--- src/rtl/change_dispenser.sv ---
// Change dispenser: pays out a change amount one coin at a time, largest stocked
// denomination first, through an eject request/acknowledge handshake.
module change_dispenser #(
  parameter int AMT_W = 8
) (
  input  logic             clk,
  input  logic             reset,
  input  logic             change_valid,
  input  logic [AMT_W-1:0] change_amount,
  output logic             change_ready,
  input  logic [3:0]       hopper_empty,
  output logic             eject_valid,
  output logic [3:0]       eject_sel,
  input  logic             eject_ack,
  output logic [AMT_W-1:0] remaining,
  output logic [AMT_W-1:0] coins_paid,
  output logic             change_done,
  output logic             change_fault
);

  typedef enum logic [1:0] {
    IDLE   = 2'd0,
    SELECT = 2'd1,
    EJECT  = 2'd2,
    DONE   = 2'd3
  } state_t;

  state_t           state_r;
  state_t           next_s;
  logic [3:0]       pick_s;
  logic [AMT_W-1:0] coin_val_s;

  // Largest stocked denomination that does not exceed the amount still owed
  always_comb begin
    pick_s = 4'b0000;
    if (!hopper_empty[3] && (remaining >= AMT_W'(50))) begin
      pick_s = 4'b1000;
    end else if (!hopper_empty[2] && (remaining >= AMT_W'(10))) begin
      pick_s = 4'b0100;
    end else if (!hopper_empty[1] && (remaining >= AMT_W'(5))) begin
      pick_s = 4'b0010;
    end else if (!hopper_empty[0] && (remaining >= AMT_W'(1))) begin
      pick_s = 4'b0001;
    end else begin
      pick_s = 4'b0000;
    end
  end

  // Face value of the coin currently being ejected
  always_comb begin
    coin_val_s = {AMT_W{1'b0}};
    case (eject_sel)
      4'b1000: coin_val_s = AMT_W'(50);
      4'b0100: coin_val_s = AMT_W'(10);
      4'b0010: coin_val_s = AMT_W'(5);
      4'b0001: coin_val_s = AMT_W'(1);
      default: coin_val_s = {AMT_W{1'b0}};
    endcase
  end

  // Next-state decode
  always_comb begin
    next_s = state_r;
    case (state_r)
      IDLE: begin
        if (change_valid) next_s = SELECT;
        else              next_s = IDLE;
      end
      SELECT: begin
        if (remaining == {AMT_W{1'b0}}) next_s = DONE;
        else if (pick_s != 4'b0000)     next_s = EJECT;
        else                            next_s = IDLE;
      end
      EJECT: begin
        if (eject_ack) next_s = SELECT;
        else           next_s = EJECT;
      end
      DONE:    next_s = IDLE;
      default: next_s = IDLE;
    endcase
  end

  // State register
  always_ff @(posedge clk or negedge reset) begin
    if (!reset) begin
      state_r <= IDLE;
    end else begin
      state_r <= next_s;
    end
  end

  // Registered outputs follow the next state so they line up with it cycle for cycle
  always_ff @(posedge clk or negedge reset) begin
    if (!reset) begin
      change_ready <= 1'b1;
      eject_valid  <= 1'b0;
      eject_sel    <= 4'b0000;
      remaining    <= {AMT_W{1'b0}};
      coins_paid   <= {AMT_W{1'b0}};
      change_done  <= 1'b0;
      change_fault <= 1'b0;
    end else begin
      change_ready <= (next_s == IDLE);
      eject_valid  <= (next_s == EJECT);
      change_done  <= (next_s == DONE);
      change_fault <= (state_r == SELECT) && (next_s == IDLE);
      case (state_r)
        IDLE: begin
          if (change_valid) begin
            remaining  <= change_amount;
            coins_paid <= {AMT_W{1'b0}};
          end
        end
        SELECT: begin
          if (next_s == EJECT) eject_sel <= pick_s;
        end
        EJECT: begin
          // d <= remaining was guaranteed when the coin was picked, so no underflow
          if (eject_ack) begin
            remaining  <= remaining - coin_val_s;
            coins_paid <= coins_paid + AMT_W'(1);
            eject_sel  <= 4'b0000;
          end
        end
        default: begin
        end
      endcase
    end
  end

endmodule

--- config.mk ---
export PLATFORM = ihp-sg13g2
export DESIGN_NAME = change_dispenser
export DESIGN_NICKNAME = d
export VERILOG_FILES = /design/src/rtl/change_dispenser.sv
export SDC_FILE = /design/constraint.sdc
export NUM_CORES = 1
export LEC_CHECK = 0
export BUFFER_PORTS_ARGS = -buffer_cell sg13g2_buf_2
export CAP_MARGIN = 0
export CORE_UTILIZATION = 43
export DETAILED_ROUTE_END_ITERATION = 10
export PLACE_DENSITY = 0.63
export SYNTH_ARGS = -nofsm -noshare
export SYNTH_HDL_FRONTEND = slang
export SYNTH_SLANG_ARGS = --single-unit
export TNS_END_PERCENT = 100
--- constraint.sdc ---
create_clock -name clk -period 1.4 [get_ports clk]
set_input_delay 0.28 -clock clk [delete_from_list [all_inputs] [get_ports clk]]
set_output_delay 0.28 -clock clk [all_outputs]
set_load 0.01 [all_outputs]
# == Word-level counts from Yosys, hierarchy flattened ==
# Cells that the tools add are included.
# totals
ff_bits,26
inputBits,16
out_inout_bits,24
word_cells,62
# classes
n_addsub,2
order_cmp,4
n_eq_ne,12
muxes,19
n_reduce_logical,17
# ops
op,n
two-way mux 8 bit,4
case mux 8 bit (2 select lines),2
case mux 6 bit (4 select lines),1
two-way mux 4 bit,3
adder 8 x 1 -> 8 bit (second input constant),1
equality test 2 bit (second input constant),4
>= comparator 8 x 1 -> 1 bit (second input constant),1
>= comparator 8 x 3 -> 1 bit (second input constant),1
>= comparator 8 x 4 -> 1 bit (second input constant),1
>= comparator 8 x 6 -> 1 bit (second input constant),1
zero test 8 bit,1
two-way mux 2 bit,4
case mux 2 bit (4 select lines),1
case mux 4 bit (2 select lines),1
subtractor 8 bit,1
!= test 2 bit (second input constant),3
AND reduction 3 bit,2
logical AND 1 bit,5
equality test 4 x 1 -> 1 bit (second input constant),1
equality test 4 x 2 -> 1 bit (second input constant),1
equality test 4 x 3 -> 1 bit (second input constant),1
equality test 4 bit (second input constant),1
zero test 1 bit,4
zero test 2 bit,2
other kinds (5),7

# == Logic depth before layout (Yosys ltp) ==
# Gate-level depths: netlist of the first run.
# depth
depth_word,13
ltp_mapped,8
depth_no_buf,7

# == Worst setup path after synthesis of the first run ==
# OpenSTA, ideal clock, no wires.
# synth_timing
path_kind,register to register
start,register remaining[1]
end,register remaining[6]
setup_ps,128
arrival_time_ps,1118
required_ps,1272
path_slack_ps,154
path_stages_with_launch,8
path_buffers,0
synth_period_minus_slack_ps,1246
path_cell_list,dfrbpq_1 -> or2_1 -> nor4_2 -> a221oi_1 -> a221oi_1 -> o21ai_1 -> mux2_1 -> o21ai_1
# synth_between
elab_chain_len,3
# synth_lines
element,line_no,rtl
start: declaration,15,"output logic [AMT_W-1:0] remaining,"
start signal: assignment,98,remaining <= {AMT_W{1'b0}};
start signal: assignment,110,remaining <= change_amount;
start signal: assignment,120,remaining <= remaining - coin_val_s;
subtractor 8 bit,120,
two-way mux 8 bit,119,if (eject_ack) begin
case mux 8 bit (2 select lines),107,case (state_r)
# Every way passes these cells. The select of a mux whose other input is x is not followed.
# A chain may end at the register's enable or synchronous reset.

# == Final worst setup path of the first run ==
# layout_timing
start,register eject_sel[2]
end,register remaining[6]
# layout_between
elab_chain_len,5
elab_cells_between_ends,8
cone_classes,add/sub (1); eq/ne (4); mux (3)
# layout_lines
element,line_no,rtl
start: declaration,13,"output logic [3:0] eject_sel,"
start signal: assignment,115,if (next_s == EJECT) eject_sel <= pick_s;
"equality test 4 x 1 -> 1 bit, or another cell as far along",52,case (eject_sel)
case mux 6 bit (4 select lines) *,52,
subtractor 8 bit *,120,
two-way mux 8 bit *,119,
case mux 8 bit (2 select lines) *,107,
# Every way passes the cells marked *; elsewhere a longest branch is shown, timed or not. The select of a mux whose other input is x is not followed.

==> metrics.txt, run 1 <==
Cell Rows 20; antenna-violating nets left 0; clock buffer count from CTS 5; Initial DRC Count 91; routed len/inst 24.3 um; Static Leak around 180 nW; H-tree depth 2; Syn Nets 196; Bufs on Longest Clock Path 2; core footprint around 6000 sq um; CP startpoint kind flop; Metal4 WL 251 um; Tap Count 0; CTS Hold Bufs 0; wl on Metal2 3.17 mm; synth warn 1; Max-Cap Viols 0; CTS tree built; initial antenna violation count 0; Tcrit/Tclk final 0.932; Hold Crit Class in2reg; area grow syn2layout 21.2%; Crit-path slowest cell dfrbpq_1; final max-slew violation count 0; Fmax between 700 and 800 MHz; layout cell share with drive strength beyond 1 0.221; antenna fix cells 0; I/O pin count 40; Hold Violations, Final 0; Cell variety after synth 27; unrepaired setup endpoints after global routing yes; Crit Path Max Fanout 7; final wirelength 5.94 mm; total gr overflow 0; largest net degree at the start of global routing 9; Fillers 368; R2R depth 6; chip width about 120 um; dpl cells roughly 240; Synth Instances 180; clk slew on worst S/H paths 0.05 ns; Metal3 routed WL roughly 2.5 mm; worst reg2reg startpoint eject_sel[2]; worst skew pair latency 0.20 ns; synthesized area 2750 sq um; clock sink total 26; root buffer cell buf_4; Die Span Y roughly 120 um; vias in the first global route 1500; Slew @ Worst Pin between 0.3 and 0.4 ns; Port Buf Inserts 39; CP required ~1.5 ns; outcome finished clean; Seq/Total Area, Yosys 0.463; pwr/cell area around 900 nW/um^2; CP peak stage delay 0.29 ns; CP Capture Type flop; die area 13200 sq um; crit path DAT 1.38 ns; worst hold margin 0.279 ns; Initial Utilization 0.457; global-route wire length before repair around 9.5 mm; VDD IR-drop max roughly 8.6 mV; Final #Nets between 200 and 300; vias 1481; DRC errors left 0; Final HPWL DP 4.75 mm; max-fanout violation count 0; Post-Layout Cell Count around 240; worst reg2reg setup slack 0.09 ns; Setup CP Type reg2reg; Tot GR Track Use 0.0651; crit path to remaining[6]; Via density 6.07; Syn Area/Cell 15.3 sq um; Final Skew 0.00885 ns; final setup vio count 0; Slew HR 0.859; worst setup path startpoint eject_sel[2]; drt pass-1 iters 4; crit path time final 1.31 ns; routability cong. approximately 0.49; synthesized flop and latch total 26; RR Endpoint remaining[6]; critical-path cell list xor2_1 -> a221oi_1 -> a221oi_1 -> o21ai_1 -> mux2_1 -> o21ai_1
==> power by group <==
| part | switching (mW) | internal, mW |
|---|---|---|
| sequential | 0.162 | 1.34 |
| combinational | 0.685 | 0.528 |
| clock | 0.156 | 0.136 |
| total | 1.00 | 2.01 |
==> layer usage <==
layer	vias to the layer above	part of all wire	global-route usage
Metal1	773	-	-
Metal4	0	0.042	0
Metal2	671	0.53	0.174
Metal3	37	0.42	0.0962
Metal5	-	0	0
==> cells in the mapped netlist <==
cell type,number,area [sq um]
a21o_1,6,76.2
a21oi_1,6,54.4
a221oi_1,7,102
a22oi_1,5,54.2
and2_1,2,18.1
and4_1,1,14.5
buf_1,5,36.3
dfrbpq_1,26,1270
inv_1,13,70.8
mux2_1,1,18.1
mux2_2,1,20.0
nand2_1,18,131
nand2b_1,6,54.4
nand3_1,9,81.6
nand3b_1,2,25.4
nand4_1,2,21.8
nor2_1,23,167
nor2b_1,4,36.3
nor3_1,7,63.5
nor3_2,1,16.3
nor4_1,2,21.8
nor4_2,2,43.5
o21ai_1,15,136
or2_1,3,27.2
or3_2,1,14.5
xnor2_1,7,102
xor2_1,5,72.6
==> placed cells by master (no fill, tap or decap) <==
cell type / count
and4_1: 1
dfrbpq_1: 25
nor2_1: 22
inv_1: 15
a21oi_1: 5
nor4_1: 2
nor4_2: 2
and2_1: 2
a221oi_1: 7
or2_1: 3
nor3_1: 7
nand2_1: 18
xnor2_1: 7
nand3b_1: 2
nand2b_1: 6
mux2_2: 1
nor2b_1: 3
o21ai_1: 15
xor2_1: 5
buf_4: 5
dfrbpq_2: 1
nand3_1: 9
a21oi_2: 1
a21o_1: 6
buf_1: 22
buf_2: 40
nor3_2: 1
or3_2: 1
mux2_1: 1
nor2_2: 1
a22oi_1: 5
nand4_1: 2
nor2b_2: 1
==> worst max-delay path, delay by kind of cell (launching register included) <==
family          cells  cell delay [ns]
compound gates      4             0.57
xor+xnor            1             0.14
flops               1             0.29
mux                 1             0.20
==> cell families (layout without fill, tap and decap cells) <==
kind of cell / after synthesis / count (layout) / synth area share
buffers and inverters: 18 / 82 / 0.0389
AO/OA/AOI/OAI: 39 / 39 / 0.154
XOR/XNOR: 12 / 12 / 0.0633
multiplexers: 2 / 2 / 0.0138
AND/OR/NAND/NOR: 83 / 83 / 0.268
flip-flops: 26 / 26 / 0.463
==> area by class of cell <==
class / count / area, sq um / share of cell area
Timing Repair Buffer: 62 / 523 / 0.157
Sequential cell: 26 / 1280 / 0.382
Multi-Input combinational cell: 136 / 1380 / 0.415
Clock inverter: 2 / 10.9 / 0.00326
Clock buffer: 5 / 72.6 / 0.0218
Inverter: 13 / 70.8 / 0.0212
==> what timing repair did <==
item | 4_1_cts | 5_1_grt
endpoints found under the hold margin | 0 | 0
gates resized for setup | 0 | 4
setup endpoints to repair | 0 | 6
setup buffers | 0 | 0
==> sequential cells by signal, summed over array words and instances (netlist names) <==
| name | count |
|---|---|
| eject_sel | 4 |
| state_r | 2 |
| change_ready | 1 |
| eject_valid | 1 |
| coins_paid | 8 |
| remaining | 8 |
| change_done | 1 |
| change_fault | 1 |
==> per-stage QoR <==
stage | setup slack, ns | setup TNS (ns) | area [sq um] | total power [mW] | utilization
2_1_floorplan | 0.154 | 0 | 2750 | 2.25 | -
4_1_cts | 0.0613 | 0 | 3320 | 3.01 | 0.552
3_3_place_gp | 0.102 | 0 | 3240 | 2.68 | 0.538
6_report | 0.0946 | 0 | 3340 | 3.01 | 0.554
5_1_grt | -0.0134 | -0.0134 | 3340 | 3.21 | 0.554
3_5_place_dp | 0.0674 | 0 | 3240 | 2.71 | 0.538
==> worst min-delay path by stage <==
| stage | startpoint | to | slack (ns) | depth (start not counted) |
|---|---|---|---|---|
| floorplan | coins_paid[0] | coins_paid[0] | 0.31 | 2 |
| global placement | coins_paid[0] | coins_paid[0] | 0.31 | 2 |
| detailed placement | coins_paid[7] | coins_paid[7] | 0.34 | 2 |
| CTS | change_amount[5] | remaining[5] | 0.27 | 3 |
| global route | change_amount[3] | remaining[3] | 0.27 | 3 |
| finish | change_amount[3] | remaining[3] | 0.28 | 3 |
(Power assumes the default switching activity.)
==> inputs of run 2 (changes only) <==
--- a/config.mk
+++ b/config.mk
@@ -9,7 +9,7 @@
 export CAP_MARGIN = 0
 export CORE_UTILIZATION = 43
 export DETAILED_ROUTE_END_ITERATION = 10
-export PLACE_DENSITY = 0.63
+export PLACE_DENSITY = 0.65
 export SYNTH_ARGS = -nofsm -noshare
 export SYNTH_HDL_FRONTEND = slang
 export SYNTH_SLANG_ARGS = --single-unit
==> constraint.sdc (replaced) <==
create_clock -name clk -period 1.05 [get_ports clk]
set_input_delay 0.21 -clock clk [delete_from_list [all_inputs] [get_ports clk]]
set_output_delay 0.21 -clock clk [all_outputs]
set_load 0.01 [all_outputs]
==> run 2 against run 1 <==
  * The flow now finishes with violations (setup timing)
  * Via count grew 14%
  * Worst hold slack got worse by 0.070 ns
  * Fmax rose by 2.6%
  * Final cell count increased by 23%
  * Register-to-register slack got worse by 0.32 ns
  * Global-route usage rose by 0.51 points
  * Critical endpoint unchanged
==> metrics.txt, run 2 (synthesis gave the netlist of run 1 again) <==
clk slew on worst S/H paths approximately 0.05 ns; final max-slew violation count 0; vias in the first global route 1693; R2R depth 7; DRC errors left 0; area of the multi-input gates roughly 1500 sq um; final setup vio count 21; CP required 1.13 ns; Slew HR 0.913; Fillers 316; VDD IR-drop max 8.51 mV; CTS Hold Bufs 0; largest net degree at the start of global routing 9; Hold Crit Class in2reg; Slew @ Worst Pin 0.218 ns; layout cell share with drive strength beyond 1 0.318; global-route wire length before repair around 10 mm; Tot GR Track Use 0.0703; Cell Rows 20; routed len/inst 21.9 um; Min-Delay Path Depth 3; Tcrit/Tclk final 1.21; Setup CP Type reg2reg; Hold Path End remaining[5]; GR Layer Usage Metal3 0.0990; total gr overflow 0; antenna fix cells 0; Static Leak 153 nW; FF/Latch Area 1290 sq um; Hold Violations, Final 0; GRT Metal4 Usage 0; core footprint about 6000 sq um; Initial DRC Count 104; area grow syn2layout 43.6%; Max-Cap Viols 0; CP startpoint kind flop; min-delay src change_amount[5]; worst skew pair latency around 0.20 ns; failing checks setup timing; Fmax 786 MHz; CTS tree built; worst setup path startpoint remaining[1]; Via density approximately 5.7; most frequent cells in the layout 59 x buf_1, 50 x buf_2, 19 x nor2_1; worst reg2reg startpoint remaining[1]; worst reg2reg setup slack -0.22 ns; Initial Utilization 0.457; GRT Max-Usage Layer Metal2; Post-Layout Cell Count 299; CP Capture Type flop; final wirelength about 6.5 mm; drt pass-1 iters 4; antenna-violating nets left 0; Port Buf Inserts 39; routability cong. 0.508; worst hold margin 0.210 ns; Tap Count 0; max-fanout violation count 0; Die Span Y 115 um; Final #Nets 314; unrepaired setup endpoints after global routing yes; largest registers coins_paid x8, remaining x8, eject_sel x4; pwr/cell area 1160 nW/um^2; chip width 115 um; H-tree depth 2; most common cell after layout, fill and taps aside buf_1; I/O pin count 40; utilization after layout 0.656; Final Skew 0.0102 ns; vias 1692; Crit Path Max Fanout 4; clock buffer count from CTS 5; crit path time final 1.27 ns; crit path DAT 1.35 ns; die area 13200 sq um; Final HPWL DP about 5 mm; Final Power 4.58 mW; worst setup margin -0.222 ns; GR Layer Usage Metal2 0.193; dpl cells 275; Bufs on Longest Clock Path 2; RR Endpoint remaining[6]; clock sink total 26; outcome complete, but fails checks; initial antenna violation count 0; root buffer cell buf_4
==> run 2: how the worst max path moves through the flow <==
stage | endpoint | slack, ns
detailed placement | remaining[6] | -0.22
global route | remaining[4] | -0.30
global placement | remaining[6] | -0.15
floorplan | remaining[6] | -0.11
finish | remaining[6] | -0.22
CTS | remaining[6] | -0.17
==> run 2: worst max-delay path, cell delays in order (launching register included) <==
cell and delay, ns:
dfrbpq_2 0.21, or2_1 0.13, nor2_2 0.05, a221oi_1 0.17
a221oi_1 0.10, o21ai_1 0.19, mux2_1 0.21, o21ai_1 0.08
==> run 2: power breakdown <==
part	internal (mW)	total (mW)	switching, mW
logic	1.07	2.19	1.12
registers	1.81	1.98	0.171
clock network	0.193	0.415	0.222
total	3.07	4.58	1.51
==> run 2: metal layers <==
metal   up-vias  wire length [um]
Metal5        -                 0
Metal3       57              2580
Metal1      880                 -
Metal2      755              3580
Metal4        0               383
==> run 2: per-stage QoR <==
| stage | setup TNS, ns | worst slack, ns | cell area, sq um |
|---|---|---|---|
| final | -2.08 | -0.222 | 3950 |
| after global routing | -4.08 | -0.300 | 3950 |
| after CTS | -1.54 | -0.167 | 3840 |
| after detailed placement | -1.90 | -0.219 | 3620 |
| after global placement | -1.31 | -0.153 | 3620 |
| after floorplan | -0.505 | -0.106 | 2800 |
==> run 2: final cells by class <==
class | instances | area share
Multi-Input combinational cell | 136 | 0.369
Sequential cell | 26 | 0.326
Timing Repair Buffer | 116 | 0.264
Clock buffer | 6 | 0.0202
Inverter | 13 | 0.0179
Clock inverter | 2 | 0.00275
==> run 2: what timing repair did <==
item,4_1_cts,5_1_grt
setup buffers,11,9
pin swaps,16,12
gates cloned,0,0
setup endpoints to repair,19,22
resized for setup,15,9
==> inputs of run 3 (changes only) <==
--- a/config.mk
+++ b/config.mk
@@ -10,6 +10,7 @@
 export CORE_UTILIZATION = 43
 export DETAILED_ROUTE_END_ITERATION = 10
 export PLACE_DENSITY = 0.65
+export SETUP_SLACK_MARGIN = 0.4
 export SYNTH_ARGS = -nofsm -noshare
 export SYNTH_HDL_FRONTEND = slang
 export SYNTH_SLANG_ARGS = --single-unit
==> run 3 against run 2 <==
  * The run still ends with setup timing unresolved
  * Critical path depth grew 1
  * Clock power grew 1%
  * Worst setup slack lost 0.18 ns
  * Design area grew 20%
  * Fmax shrank 13%
  * Power grew 28%
  * Via count grew 17%
  * Combinational power grew 55%
  * Count of clock-buffer cells in the layout is the same
  * Non-clock buffer count grew 39
  * Global-route usage grew 0.70 points
  * Sequential share of layout area shrank 5.1 points
==> metrics.txt, run 3 (synthesis gave the netlist of run 1 again) <==
Metal3 routed WL just over 3 mm; Slew @ Worst Pin 0.188 ns; min-delay src change_amount[4]; Final HPWL DP around 5 mm; clock buffer count from CTS 5; Tcrit/Tclk final 1.39; Bufs on Longest Clock Path 2; Final #Nets 353; Static Leak 130 nW; Internal Power 3.96 mW; routability cong. 0.493; Die Span Y 115 um; Post-Layout Cell Count 338; die area 13200 sq um; part of the power in registers 0.348; Slew HR 0.925; Combinational Power Share 0.580; Hold Crit Class in2reg; DRC errors left 0; final wirelength 8.24 mm; Metal4 WL between 600 and 700 um; clk slew on worst S/H paths 0.05 ns; failing checks setup timing; CTS Hold Bufs 0; crit path time final 1.46 ns; final max-slew violation count 0; CTS tree built; area grow syn2layout 72.5%; dpl cells between 200 and 300; Crit Path Max Fanout 5; setup_tns -3.59 ns; root buffer cell buf_4; switching power total 1.88 mW; unrepaired setup endpoints after global routing yes; antenna fix cells 0; Initial Utilization 0.457; largest registers coins_paid x8, remaining x8, eject_sel x4; Fmax just under 700 MHz; Setup CP Type reg2reg; switching share of power 0.322; Max-Cap Viols 0; initial antenna violation count 0; antenna-violating nets left 0; CP startpoint kind flop; worst setup path startpoint eject_sel[3]; worst setup margin -0.406 ns; worst reg2reg startpoint eject_sel[3]; Via density 5.88; Tap Count 0; core footprint 6020 sq um; drt pass-1 iters 4; Place WS -0.198 ns; routed len/inst 24.4 um; max-fanout violation count 0; Initial DRC Count 204; Port Buf Inserts 39; R2R depth 8; Cell Rows 20; most common cell after layout, fill and taps aside buf_1; Tot GR Track Use 0.0773; H-tree depth 2; total gr overflow 0; chip width about 120 um; vias in the first global route 1845; clock sink total 26; largest net degree at the start of global routing 9; wl on Metal2 4.53 mm; I/O pin count 40; crit path DAT 1.54 ns; global-route wire length before repair 11.6 mm; CP required 1.14 ns; worst skew pair latency 0.20 ns; most frequent cells in the layout 79 x buf_1, 43 x buf_2, 32 x buf_8; VDD IR-drop max 17.4 mV; Min-Delay Path Depth 3; final setup vio count 20; layout cell share with drive strength beyond 1 0.382; Final Skew 0.00784 ns; outcome complete, but fails checks; vias 1987; pwr/cell area 1230 nW/um^2; CP Capture Type flop; Clock Power Share 0.072; Hold Violations, Final 0
-- run 3: cell types whose count changed in the layout (fill, tap and decap cells not counted), sizes merged --
cell,delta
buf,+39
-- run 3: power by group through the flow --
| stage | Combinational (mW) | Clock, mW | Sequential [mW] |
|---|---|---|---|
| after floorplan | 0.999 | 0 | 2.10 |
| after global placement | 1.87 | 0 | 1.99 |
| after detailed placement | 1.92 | 0 | 2.01 |
| after CTS | 2.63 | 0.426 | 2.02 |
| after global routing | 3.64 | 0.461 | 2.06 |
| final | 3.39 | 0.419 | 2.03 |
-- run 3: metrics by stage --
step | utilization | hold slack, ns | total power, mW | cell area, sq um
6_report | 0.788 | 0.210 | 5.85 | 4750
5_1_grt | 0.788 | 0.208 | 6.16 | 4750
4_1_cts | 0.716 | 0.194 | 5.07 | 4310
3_5_place_dp | 0.601 | 0.310 | 3.93 | 3620
3_3_place_gp | 0.601 | 0.300 | 3.86 | 3620
2_1_floorplan | - | 0.306 | 3.10 | 2820
-- run 3: path summary, 6_finish.rpt --
kind / end / slack (ns)
max: remaining[7] / -0.41
min: remaining[4] / 0.21
max reg2reg: remaining[7] / -0.41
min reg2reg: coins_paid[0] / 0.30
max in group asynchronous: change_fault / 0.60
min in group asynchronous: coins_paid[5] / 0.25
-- run 3: area by class of cell --
class                   instances  area [sq um]
inverters                      13          72.6
clock buffers                   6          79.8
repair buffers                155          1800
multi-input cells             136          1480
clock inverters                 2          10.9
flip-flops and latches         26          1310
fillers                       236          1280
-- run 3: per-layer routing --
layer   share of wire  track usage  vias up
Metal1              -            -      966
Metal2           0.55        0.209      928
Metal3           0.37        0.112       93
Metal4          0.076            0        0
Metal5              0            0        -
-- run 3: worst max-delay path, stage by stage (launching register included) --
cell and delay [ns]:
dfrbpq_2 0.26, xor2_1 0.15, a221oi_1 0.21, a221oi_1 0.09, buf_2 0.12, o21ai_1 0.18
buf_1 0.13, mux2_2 0.18, nand2_2 0.03
-- run 3: timing repair --
item	CTS	global route
resized for setup	58	33
pin swaps	14	25
setup buffers	31	21
endpoints found under the setup margin	50	50
